<file path="config.mk">
export PLATFORM = asap7
export DESIGN_NAME = usb_pkt_rx_flat
export DESIGN_NICKNAME = d
export VERILOG_FILES = /design/src/rtl/usb_pkt_rx_pkg.sv /design/src/rtl/usb_pkt_rx_if.sv /design/src/rtl/usb_crc_step.sv /design/src/rtl/usb_pkt_rx.sv /design/src/flat_wrapper.sv
export SDC_FILE = /design/constraint.sdc
export NUM_CORES = 1
export LEC_CHECK = 0
export ABC_AREA = 1
export BUFFER_PORTS_ARGS = -buffer_cell BUFx4_ASAP7_75t_R
export CAP_MARGIN = 20
export CORE_MARGIN = 1
export CORE_UTILIZATION = 60
export CORNER = TC
export DETAILED_ROUTE_END_ITERATION = 7
export PLACE_DENSITY = 0.79
export RECOVER_POWER = 25
export SYNTH_ARGS = -nofsm -noshare
export SYNTH_HDL_FRONTEND = slang
export SYNTH_SLANG_ARGS = --single-unit
</file>
<file path="constraint.sdc">
# times in ps, capacitances in fF
create_clock -name clk -period 720 [get_ports clk]
set_input_delay 72 -clock clk [delete_from_list [all_inputs] [get_ports clk]]
set_output_delay 72 -clock clk [all_outputs]
set_load 2 [all_outputs]
</file>
<file path="src/rtl/usb_pkt_rx_pkg.sv">
// Shared USB receive constants: SYNC byte, PID codes and classes, CRC parameters,
// pkt_err bit positions and the receiver FSM state type.
package usb_pkt_rx_pkg;

  localparam logic [7:0] SyncByte = 8'h80;

  localparam logic [3:0] PidOut   = 4'b0001;
  localparam logic [3:0] PidIn    = 4'b1001;
  localparam logic [3:0] PidSof   = 4'b0101;
  localparam logic [3:0] PidSetup = 4'b1101;
  localparam logic [3:0] PidPing  = 4'b0100;
  localparam logic [3:0] PidData0 = 4'b0011;
  localparam logic [3:0] PidData1 = 4'b1011;
  localparam logic [3:0] PidData2 = 4'b0111;
  localparam logic [3:0] PidMdata = 4'b1111;
  localparam logic [3:0] PidAck   = 4'b0010;
  localparam logic [3:0] PidNak   = 4'b1010;
  localparam logic [3:0] PidNyet  = 4'b0110;
  localparam logic [3:0] PidStall = 4'b1110;

  localparam logic [4:0]  Crc5Poly  = 5'b00101;
  localparam logic [4:0]  Crc5Init  = 5'b11111;
  localparam logic [4:0]  Crc5Res   = 5'b01100;
  localparam logic [15:0] Crc16Poly = 16'h8005;
  localparam logic [15:0] Crc16Init = 16'hFFFF;
  localparam logic [15:0] Crc16Res  = 16'h800D;

  localparam int unsigned ErrSync = 0;
  localparam int unsigned ErrPid  = 1;
  localparam int unsigned ErrLen  = 2;
  localparam int unsigned ErrCrc  = 3;
  localparam int unsigned ErrOvf  = 4;

  typedef enum logic [1:0] {ClsNone, ClsToken, ClsData, ClsHshk} pid_cls_e;
  typedef enum logic [1:0] {StIdle, StPid, StBody, StDone} rx_state_e;

  function automatic pid_cls_e pid_class(input logic [3:0] pid);
    pid_cls_e cls;
    case (pid)
      PidOut, PidIn, PidSof, PidSetup, PidPing: cls = ClsToken;
      PidData0, PidData1, PidData2, PidMdata:   cls = ClsData;
      PidAck, PidNak, PidNyet, PidStall:        cls = ClsHshk;
      default:                                  cls = ClsNone;
    endcase
    return cls;
  endfunction

endpackage

</file>
<file path="src/rtl/usb_pkt_rx_if.sv">
// Packet receiver bus: usb_rx byte strobes in, packet result/handshake and buffer read port out.
interface usb_pkt_rx_if #(
  parameter int unsigned AW = 7
) ();
  logic          rx_ready;
  logic [7:0]    rx_data;
  logic          rx_eop;
  logic          pkt_valid;
  logic [3:0]    pkt_pid;
  logic [AW-1:0] pkt_len;
  logic [4:0]    pkt_err;
  logic          pkt_ack;
  logic [AW-1:0] rd_addr;
  logic [7:0]    rd_data;
  logic          dropped;

  modport slave (
    input  rx_ready, rx_data, rx_eop, pkt_ack, rd_addr,
    output pkt_valid, pkt_pid, pkt_len, pkt_err, rd_data, dropped
  );

  modport master (
    output rx_ready, rx_data, rx_eop, pkt_ack, rd_addr,
    input  pkt_valid, pkt_pid, pkt_len, pkt_err, rd_data, dropped
  );
endinterface

</file>
<file path="src/rtl/usb_crc_step.sv">
// One byte of USB CRC5 and CRC16, fed LSB first, eight bit-steps in a single cycle.
module usb_crc_step
  import usb_pkt_rx_pkg::*;
(
  input  logic [7:0]  data,
  input  logic [4:0]  crc5_in,
  input  logic [15:0] crc16_in,
  output logic [4:0]  crc5_out,
  output logic [15:0] crc16_out
);

  always_comb begin
    crc5_out  = crc5_in;
    crc16_out = crc16_in;
    for (int i = 0; i < 8; i++) begin
      crc5_out  = {crc5_out[3:0], 1'b0} ^ ((data[i] ^ crc5_out[4]) ? Crc5Poly : 5'b0);
      crc16_out = {crc16_out[14:0], 1'b0} ^ ((data[i] ^ crc16_out[15]) ? Crc16Poly : 16'h0);
    end
  end

endmodule

</file>
<file path="src/rtl/usb_pkt_rx.sv">
// USB packet receiver: checks SYNC/PID/CRC, buffers post-PID bytes and holds one
// packet result until the protocol layer acknowledges it.
module usb_pkt_rx
  import usb_pkt_rx_pkg::*;
#(
  parameter int unsigned AW        = 7,
  parameter int unsigned MAX_BYTES = 66
) (
  input logic         clk,
  input logic         rst_n,
  usb_pkt_rx_if.slave bus
);

  localparam logic [AW:0] CntMax = (AW + 1)'(MAX_BYTES);
  localparam logic [AW:0] CntOne = (AW + 1)'(1);
  localparam logic [AW:0] CntTwo = (AW + 1)'(2);

  rx_state_e     state_q, state_d, eff;
  logic [AW:0]   count_q, count_d;
  logic [4:0]    crc5_q, crc5_d, crc5_nxt;
  logic [15:0]   crc16_q, crc16_d, crc16_nxt;
  logic          store_q, store_d;
  logic          sync_err_q, sync_err_d, pid_err_q, pid_err_d, ovf_q, ovf_d;
  pid_cls_e      cls_q, cls_d;
  logic [3:0]    pid_q, pid_d;
  logic          valid_q, valid_d, dropped_q, dropped_d;
  logic [3:0]    opid_q, opid_d;
  logic [AW-1:0] olen_q, olen_d;
  logic [4:0]    oerr_q, oerr_d;
  logic          len_err, crc_err, we;
  logic [7:0]    mem [2**AW];

  usb_crc_step u_crc (
    .data      (bus.rx_data),
    .crc5_in   (crc5_q),
    .crc16_in  (crc16_q),
    .crc5_out  (crc5_nxt),
    .crc16_out (crc16_nxt)
  );

  always_comb begin
    state_d    = state_q;
    count_d    = count_q;
    crc5_d     = crc5_q;
    crc16_d    = crc16_q;
    store_d    = store_q;
    sync_err_d = sync_err_q;
    pid_err_d  = pid_err_q;
    ovf_d      = ovf_q;
    cls_d      = cls_q;
    pid_d      = pid_q;
    valid_d    = valid_q;
    opid_d     = opid_q;
    olen_d     = olen_q;
    oerr_d     = oerr_q;
    dropped_d  = 1'b0;
    we         = 1'b0;
    len_err    = 1'b0;
    crc_err    = 1'b0;
    eff        = state_q;

    // Byte handling first; eff is the state the byte leaves us in, so a same-cycle
    // eop is evaluated against the post-byte view.
    unique case (state_q)
      StIdle: begin
        if (bus.rx_ready) begin
          count_d    = '0;
          crc5_d     = Crc5Init;
          crc16_d    = Crc16Init;
          pid_err_d  = 1'b0;
          ovf_d      = 1'b0;
          cls_d      = ClsNone;
          pid_d      = '0;
          sync_err_d = (bus.rx_data != SyncByte);
          store_d    = (bus.rx_data == SyncByte);
          eff        = (bus.rx_data == SyncByte) ? StPid : StBody;
        end
      end
      StPid: begin
        if (bus.rx_ready) begin
          pid_d     = bus.rx_data[3:0];
          cls_d     = pid_class(bus.rx_data[3:0]);
          pid_err_d = (bus.rx_data[7:4] != ~bus.rx_data[3:0]) || (cls_d == ClsNone);
          eff       = StBody;
        end
      end
      StBody: begin
        if (bus.rx_ready && store_q) begin
          if (count_q < CntMax) begin
            we      = 1'b1;
            count_d = count_q + CntOne;
          end else begin
            ovf_d = 1'b1;
          end
          crc5_d  = crc5_nxt;
          crc16_d = crc16_nxt;
        end
      end
      StDone: begin
        if (bus.rx_eop) dropped_d = 1'b1;
        if (bus.pkt_ack) begin
          state_d = StIdle;
          valid_d = 1'b0;
        end
      end
      default: state_d = StIdle;
    endcase

    if (state_q != StDone) begin
      state_d = eff;
      if (bus.rx_eop && eff != StIdle) begin
        len_err = (eff == StPid) ||
                  (cls_d == ClsToken && count_d != CntTwo) ||
                  (cls_d == ClsHshk && |count_d) ||
                  (cls_d == ClsData && count_d < CntTwo);
        crc_err = !len_err && ((cls_d == ClsToken && crc5_d != Crc5Res) ||
                               (cls_d == ClsData && crc16_d != Crc16Res));
        oerr_d  = {ovf_d, crc_err, len_err, pid_err_d, sync_err_d};
        opid_d  = pid_d;
        olen_d  = count_d[AW-1:0];
        valid_d = 1'b1;
        state_d = StDone;
      end
    end
  end

  always_ff @(posedge clk or negedge rst_n) begin
    if (!rst_n) begin
      state_q    <= StIdle;
      count_q    <= '0;
      crc5_q     <= Crc5Init;
      crc16_q    <= Crc16Init;
      store_q    <= 1'b0;
      sync_err_q <= 1'b0;
      pid_err_q  <= 1'b0;
      ovf_q      <= 1'b0;
      cls_q      <= ClsNone;
      pid_q      <= '0;
      valid_q    <= 1'b0;
      opid_q     <= '0;
      olen_q     <= '0;
      oerr_q     <= '0;
      dropped_q  <= 1'b0;
    end else begin
      state_q    <= state_d;
      count_q    <= count_d;
      crc5_q     <= crc5_d;
      crc16_q    <= crc16_d;
      store_q    <= store_d;
      sync_err_q <= sync_err_d;
      pid_err_q  <= pid_err_d;
      ovf_q      <= ovf_d;
      cls_q      <= cls_d;
      pid_q      <= pid_d;
      valid_q    <= valid_d;
      opid_q     <= opid_d;
      olen_q     <= olen_d;
      oerr_q     <= oerr_d;
      dropped_q  <= dropped_d;
    end
  end

  always_ff @(posedge clk) begin
    if (we) mem[count_q[AW-1:0]] <= bus.rx_data;
  end

  always_ff @(posedge clk or negedge rst_n) begin
    if (!rst_n) bus.rd_data <= '0;
    else        bus.rd_data <= mem[bus.rd_addr];
  end

  assign bus.pkt_valid = valid_q;
  assign bus.pkt_pid   = opid_q;
  assign bus.pkt_len   = olen_q;
  assign bus.pkt_err   = oerr_q;
  assign bus.dropped   = dropped_q;

endmodule

</file>
<file path="src/flat_wrapper.sv">
// flat-port wrapper written by rule: the top's interface ports become plain ports
module usb_pkt_rx_flat import usb_pkt_rx_pkg::*;
#(
  parameter int unsigned AW        = 7,
  parameter int unsigned MAX_BYTES = 66
)
  (clk, rst_n, bus_rx_ready, bus_rx_data, bus_rx_eop, bus_pkt_ack, bus_rd_addr, bus_pkt_valid, bus_pkt_pid, bus_pkt_len, bus_pkt_err, bus_rd_data, bus_dropped);
  usb_pkt_rx_if #(.AW(AW)) bus_i ();
  input logic clk;
  input logic rst_n;
  input wire logic [$bits(bus_i.rx_ready)-1:0] bus_rx_ready;
  input wire logic [$bits(bus_i.rx_data)-1:0] bus_rx_data;
  input wire logic [$bits(bus_i.rx_eop)-1:0] bus_rx_eop;
  input wire logic [$bits(bus_i.pkt_ack)-1:0] bus_pkt_ack;
  input wire logic [$bits(bus_i.rd_addr)-1:0] bus_rd_addr;
  output wire logic [$bits(bus_i.pkt_valid)-1:0] bus_pkt_valid;
  output wire logic [$bits(bus_i.pkt_pid)-1:0] bus_pkt_pid;
  output wire logic [$bits(bus_i.pkt_len)-1:0] bus_pkt_len;
  output wire logic [$bits(bus_i.pkt_err)-1:0] bus_pkt_err;
  output wire logic [$bits(bus_i.rd_data)-1:0] bus_rd_data;
  output wire logic [$bits(bus_i.dropped)-1:0] bus_dropped;
  assign bus_i.rx_ready = bus_rx_ready;
  assign bus_i.rx_data = bus_rx_data;
  assign bus_i.rx_eop = bus_rx_eop;
  assign bus_i.pkt_ack = bus_pkt_ack;
  assign bus_i.rd_addr = bus_rd_addr;
  assign bus_pkt_valid = bus_i.pkt_valid;
  assign bus_pkt_pid = bus_i.pkt_pid;
  assign bus_pkt_len = bus_i.pkt_len;
  assign bus_pkt_err = bus_i.pkt_err;
  assign bus_rd_data = bus_i.rd_data;
  assign bus_dropped = bus_i.dropped;
  usb_pkt_rx #(.AW(AW), .MAX_BYTES(MAX_BYTES)) u_core (.clk(clk), .rst_n(rst_n), .bus(bus_i));
endmodule
</file>
==> impl_metrics.ini, run 1 <==
[status]
status = complete, but fails checks
violations = max-slew violations

[grt]
grt_pass1_vias = 24923
grt_max_degree = 126
grt_pass1_wl_um = 13400
overflow = 0
grt-busiest-layer = M2
use_m2 = 0.319
grt_usage = 0.127
use_m3 = 0.263
m4_usage = 0.0196

[synth]
synth.top_cell.area_share = 0.370
synth_top_area_cell = DFFHQNx1
ys_top_cells_by_area = DFFHQNx1 37%, AO21x1 18%, NOR2x1 10%, DFFASRHQNx1 6.1%, OA21x2 5.1%
syn_area_um2 = 416
synth_cell_types = 46
seq_area_frac_synth = 0.431
syn_area_per_cell_um2 = 0.130
yosys_warnings = 4
async_flop_share = 0.113
netlist_instances = 3194
ys_ff_latch = 595
ys.flop_type = DFFHQNx1

[critical_path]
worstSetupPathType = reg -> reg
crit_fanout = 27
cp-start-kind = flop
cp.required_ps = 803
arrival_ps = 698
reg2reg_slack_ps = 105
critPathCaptureType = flop

[timing]
drv_slew = 88
fmax_mhz = 1630
rsz0062_at_grt = no
whs_ps = 13.0
finalCriticalPeriod_ps = 615
final.setup_skew_ps = 13.8
worst_slew_pin_slew_ps = 334
tns_ps = 0
relSlewSlack = -0.0447
setup_viol = 0
period_share = 0.854
hold_violations = 0

[detailed_routing]
num_vias = 27812
wl_um = 8710
drc_errors = 0
drt_iter0_markers = 628
drt_first_pass_iters = 4
wl_per_cell_um = 2.58
ant_nets = 0
via_per_inst = 8.25

[placed_design]
port_buffers = 45
place.detailed.hpwl_um = 5400
gp_congestion = 0.595

[power_and_ir_drop]
leakage_uw = 0.370
ir_drop_uv = 2370
intPower_uw = 1470
seqPwrFrac = 0.496
power_density_mw_per_mm2 = 4710
p_comb_frac = 0.152
p_sw_frac = 0.267
clkPwrFrac = 0.352
net-switching-power_uw = 535

[clocking]
cts-hold-fix-buffers = 4
cts_sinks = 595
cts_made_buffers = 31
clkLatencyLatePin_ps = 106
postCtsSetupBuffers = 0
cts_resized = 0
cts_root_buf = BUFx8
tritoncts = built
cts_buffer_depth = 3
cts.reportedPaths.clkPinSlew_ps = 22
htreeDepth = 1

[final_layout]
area_growth_pct = 2.24
drive_gt1_frac = 0.152
fin_util = 0.618
antennaDiodeCount = 0
fin_nets = 3124

[die]
die_y_um = 28.3
rows = 97
die_area_um2 = 803
die_x_um = 28.3
ioPinCount = 46
start_util = 0.604
fp.coreArea_um2 = 689

[flow_run]
cap_violations = 0

[hold_path]
hold_class = in -> reg
-- power by group through the flow --
stage               combinational, uW  clock [uW]  sequential (uW)
detailed placement                304           0             1030
global route                      317         732              992
floorplan                         261           0             1020
global placement                  301           0             1030
CTS                               306         707              996
finish                            305         706              993
-- path summary, 6_finish.rpt --
check	to	cells after the start	from
setup / recovery	u_core.mem[56][6]$_DFFE_PP_	8	u_core.state_q[1]$_DFFE_PN0P_
hold / removal	u_core.bus.dropped$_DFF_PN0_	3	bus_rx_eop
setup reg to reg	u_core.mem[56][6]$_DFFE_PP_	8	u_core.state_q[1]$_DFFE_PN0P_
hold reg to reg	u_core.mem[12][2]$_DFFE_PP_	2	u_core.mem[12][2]$_DFFE_PP_
max in group asynchronous	u_core.crc16_q[4]$_DFF_PN1_	2	rst_n
min in group asynchronous	u_core.bus.pkt_err[4]$_DFFE_PN0P_	2	rst_n
-- layout make-up --
class                           instances  area [um2]
Fill cell                            3480         263
Clock buffer                           50        12.6
Sequential cell                       595         179
Clock inverter                          6       0.598
Tap cell                              243        7.09
Inverter                              144        6.46
Tie cell                               67        2.93
Timing Repair Buffer                   66        6.98
Multi-Input combinational cell       2199         209
-- cell usage in the layout, fill, tap and decap left out, types with 20 or more instances in the layout --
cell type	Yosys	routed
NOR2x2	48	44
BUFx16f	0	28
OAI21x1	42	42
XOR2x2	25	25
NOR2x1	475	479
DFFHQNx1	528	528
BUFx4	0	43
INVx1	135	137
AOI21x1	56	56
AO21x1	875	875
AO32x1	20	20
TIEHIx1	1	67
OR3x1	37	37
AND3x1	53	53
DFFASRHQNx1	67	67
OA21x2	207	207
AND2x2	32	33
NAND2x1	224	228
-- sequential cells by signal, indices dropped and copies added (netlist names), 2 cells and up --
signal / flops
u_core.count_q: 8
u_core.crc16_q: 16
u_core.mem: 528
u_core.crc5_q: 5
u_core.cls_q: 2
u_core.bus.pkt_err: 5
u_core.pid_q: 4
u_core.bus.rd_data: 8
u_core.bus.pkt_pid: 4
u_core.state_q: 2
u_core.bus.pkt_len: 7
-- cell usage after synthesis (all sizes together) (20+ instances only) --
library cell / number
AND2: 34
OAI21: 42
AO21: 876
BUF: 255
OA21: 207
AOI21: 56
INV: 144
AND3: 53
DFFHQN: 528
OR3: 37
DFFASRHQN: 67
NAND2: 247
NOR2: 523
AO32: 20
XOR2: 27
-- cell families (layout without fill, tap and decap cells) --
logic type	count (synthesis)	after routing	synth area share
simple gates	924	924	0.209
flops	595	595	0.431
compound gates	1241	1241	0.282
other cells	1	67	0.000105
xor+xnor	34	34	0.0132
buf+inv	399	266	0.0638
-- layer usage --
layer	vias up	wire length (um)
M1	10418	-
M2	15440	3260
M3	1847	4290
M4	107	995
M5	0	160
M6	0	0
M7	-	0
-- worst max-delay path: stages (launching register included) --
cell and delay, ps:
DFFASRHQNx1 81, INVx3 26, NAND2x2 19, NOR2x1 108, NAND2x2 115, OR3x1 103
NOR2x2 77, NOR2x1 24, AO21x1 22
-- stage by stage --
| step | power, uW | cell area (um2) | worst slack, ps | cells |
|---|---|---|---|---|
| final | 2000 | 425 | 105 | 3370 |
| after global routing | 2040 | 425 | 90.6 | 3370 |
| after CTS | 2010 | 426 | 179 | 3369 |
| after detailed placement | 1330 | 413 | 185 | 3309 |
| after global placement | 1330 | 413 | 194 | 3309 |
| after floorplan | 1280 | 419 | 361 | 3260 |
Power figures use the tool's default switching activity.
==> run 2, diff against run 1 <==
--- a/config.mk
+++ b/config.mk
@@ -5,7 +5,6 @@
 export SDC_FILE = /design/constraint.sdc
 export NUM_CORES = 1
 export LEC_CHECK = 0
-export ABC_AREA = 1
 export BUFFER_PORTS_ARGS = -buffer_cell BUFx4_ASAP7_75t_R
 export CAP_MARGIN = 20
 export CORE_MARGIN = 1
@@ -14,6 +13,7 @@
 export DETAILED_ROUTE_END_ITERATION = 7
 export PLACE_DENSITY = 0.79
 export RECOVER_POWER = 25
+export SKIP_LAST_GASP = 1
 export SYNTH_ARGS = -nofsm -noshare
 export SYNTH_HDL_FRONTEND = slang
 export SYNTH_SLANG_ARGS = --single-unit
==> run 2 against run 1 <==
Effect of this change: the run still ends with max-slew violations unresolved; die area up 1.6%; cell count up 3.7%; clock skew down 2.7 ps; combinational power up 9.5%; critical endpoint is now u_core.mem[9][7]$_DFFE_PP_; largest cell class unchanged; highest routed layer is now M6.
==> impl_metrics.ini, run 2 <==
[status]
status = complete, but fails checks
violations = max-slew violations

[clocking]
cts_resized = 0
clkLatencyLatePin_ps = 97
tritoncts = built
cts_made_buffers = 34
htreeDepth = 2
cts.reportedPaths.clkPinSlew_ps = 18
cts-hold-fix-buffers = 0
cts_buffer_depth = 3
postCtsSetupBuffers = 0
cts_sinks = 595
cts_root_buf = BUFx8

[synth]
synth_top_area_cell = DFFHQNx1
synth_compound_area_frac = 0.242
ys_top_cells_by_area = DFFHQNx1 36%, NAND2x1 12%, AO21x1 8.0%, OA21x2 7.5%, OA211x2 6.7%
synthAdderAreaFrac = 0
async_flop_share = 0.113
synth_comb_area_leader = compound AO/OA/AOI/OAI gates
yosysMostFrequentCell = NAND2x1
yosys_warnings = 4
synth.top_cell.area_share = 0.364
seq_area_frac_synth = 0.424
synth_common_cells = 562 x NAND2x1, 528 x DFFHQNx1, 389 x AO21x1, 313 x OA21x2, 301 x INVx1
yosys.area_share.simple = 0.232
ys.flop_type = DFFHQNx1
netlist_instances = 3351
syn_area_um2 = 423
ys_ff_latch = 595
synth_cell_types = 43
synth-xor-area-share = 0.0167
syn_area_per_cell_um2 = 0.126

[die]
start_util = 0.604
ioPinCount = 46
fp.coreArea_um2 = 702
die_x_um = 28.6
die_area_um2 = 816
rows = 98
die_y_um = 28.6

[hold_path]
hold_depth = 2
hold_class = in -> reg

[final_layout]
fin_util = 0.616
final_cells = 3496
fillCellCount = 3563
antennaDiodeCount = 0
largest_reg_flops = 528
final_cell_mix = 562 x NAND2x1, 528 x DFFHQNx1, 389 x AO21x1
fin_nets = 3247
drive_gt1_frac = 0.255
layout_commonest_cell = NAND2x1
area_growth_pct = 2.13

[detailed_routing]
num_vias = 29107
wl_per_cell_um = 2.57
drt_iter0_markers = 843
wl_m4_um = 1070
wl_um = 9000
drt_first_pass_iters = 4
m2_length_um = 3220
dr_wl_m3_um = 4510
ant_nets = 0
drc_errors = 0
via_per_inst = 8.33

[timing]
relSlewSlack = -0.0463
hold_violations = 0
tns_ps = 0
rsz0062_at_grt = no
drv_slew = 68
fmax_mhz = 1580
worst_slew_pin_slew_ps = 335
finalCriticalPeriod_ps = 631
period_share = 0.876
setup_viol = 0
final.setup_skew_ps = 11.0

[power_and_ir_drop]
power_density_mw_per_mm2 = 4880
leakage_uw = 0.409
ir_drop_uv = 3050

[critical_path]
reg2reg_from = u_core.state_q[1]$_DFFE_PN0P_
critPathCaptureType = flop
cp.required_ps = 795
crit_start = u_core.state_q[1]$_DFFE_PN0P_
crit_fanout = 30
worst_r2r_path_depth = 7
reg2reg_slack_ps = 89
arrival_ps = 706
timing.rr.end = u_core.mem[9][7]$_DFFE_PP_
cp-start-kind = flop
endpoint = u_core.mem[9][7]$_DFFE_PP_
worstSetupPathType = reg -> reg

[placed_design]
port_buffers = 45
place.detailed.hpwl_um = 5440
gp_congestion = 0.619
numPlacedInstances = 3436

[grt]
overflow = 0
grt_pass1_vias = 25785
grt_usage = 0.128
grt_pass1_wl_um = 13700
grt_max_degree = 180

[flow_run]
cap_violations = 0
[run 2: changes by cell type after synthesis, sizes merged, moves of 25 or more]
cell	before	now
NOR2	523	81
AOI21	56	1
OR2	0	25
BUF	255	300
INV	144	301
OA211	4	245
OR3	37	110
AO21	876	389
XNOR2	7	43
OA21	207	313
XOR2	27	1
NAND2	247	569
AND3	53	237
[run 2: stage by stage]
stage | hold slack (ps) | setup slack, ps | power, uW | cell area (um2)
2_1_floorplan | 45.3 | 327 | 1340 | 426
3_3_place_gp | 53.7 | 167 | 1390 | 418
3_5_place_dp | 55.2 | 156 | 1390 | 418
4_1_cts | 0.598 | 151 | 2110 | 432
5_1_grt | 14.0 | 68.9 | 2150 | 432
6_report | 21.4 | 88.9 | 2110 | 432
[run 2: cells by family after synthesis]
| group | Yosys count |
|---|---|
| flip-flops | 595 |
| XOR/XNOR | 44 |
| buffers and inverters | 601 |
| other | 1 |
| AND/OR/NAND/NOR | 1101 |
| AO/OA/AOI/OAI | 1009 |
[run 2: worst min-delay path by stage]
stage / from / end / slack [ps]
finish: bus_rx_ready / u_core.store_q$_DFFE_PN0P_ / 21
global route: bus_rx_ready / u_core.store_q$_DFFE_PN0P_ / 14
CTS: bus_rx_eop / u_core.bus.dropped$_DFF_PN0_ / 0.6
detailed placement: u_core.sync_err_q$_DFF_PN0_ / u_core.sync_err_q$_DFF_PN0_ / 55
global placement: u_core.pid_q[3]$_DFF_PN0_ / u_core.pid_q[3]$_DFF_PN0_ / 54
floorplan: rst_n / u_core.crc16_q[0]$_DFF_PN1_ / 45
[run 2: power breakdown]
group / internal, uW / switching (uW)
sequential: 1000 / 27.0
clock: 396 / 351
combinational: 145 / 189
[run 2: layout make-up]
cell class	instances	area, um2	area share
Timing Repair Buffer	74	7.58	0.0175
Clock buffer	51	13.4	0.0310
Clock inverter	8	1.02	0.00236
Multi-Input combinational cell	2154	208	0.480
Sequential cell	595	179	0.415
Tie cell	67	2.93	0.00678
Inverter	301	13.2	0.0305
Tap cell	246	7.17	0.0166
[run 2: critical path, cell delays in order, from the launching register on]
cell and delay [ps]:
DFFASRHQNx1 95, INVx1 51, AND4x1 150, AND2x4 45
AND4x1 99, NAND2x1 95, NAND2x1 31, OA21x2 26
[run 2: routing by layer]
| layer | track usage | share of wire |
|---|---|---|
| M2 | 0.312 | 0.36 |
| M3 | 0.267 | 0.50 |
| M7 | 0 | 0 |
| M4 | 0.0206 | 0.12 |
| M6 | 0 | 0.00044 |
| M5 | 0.0218 | 0.021 |
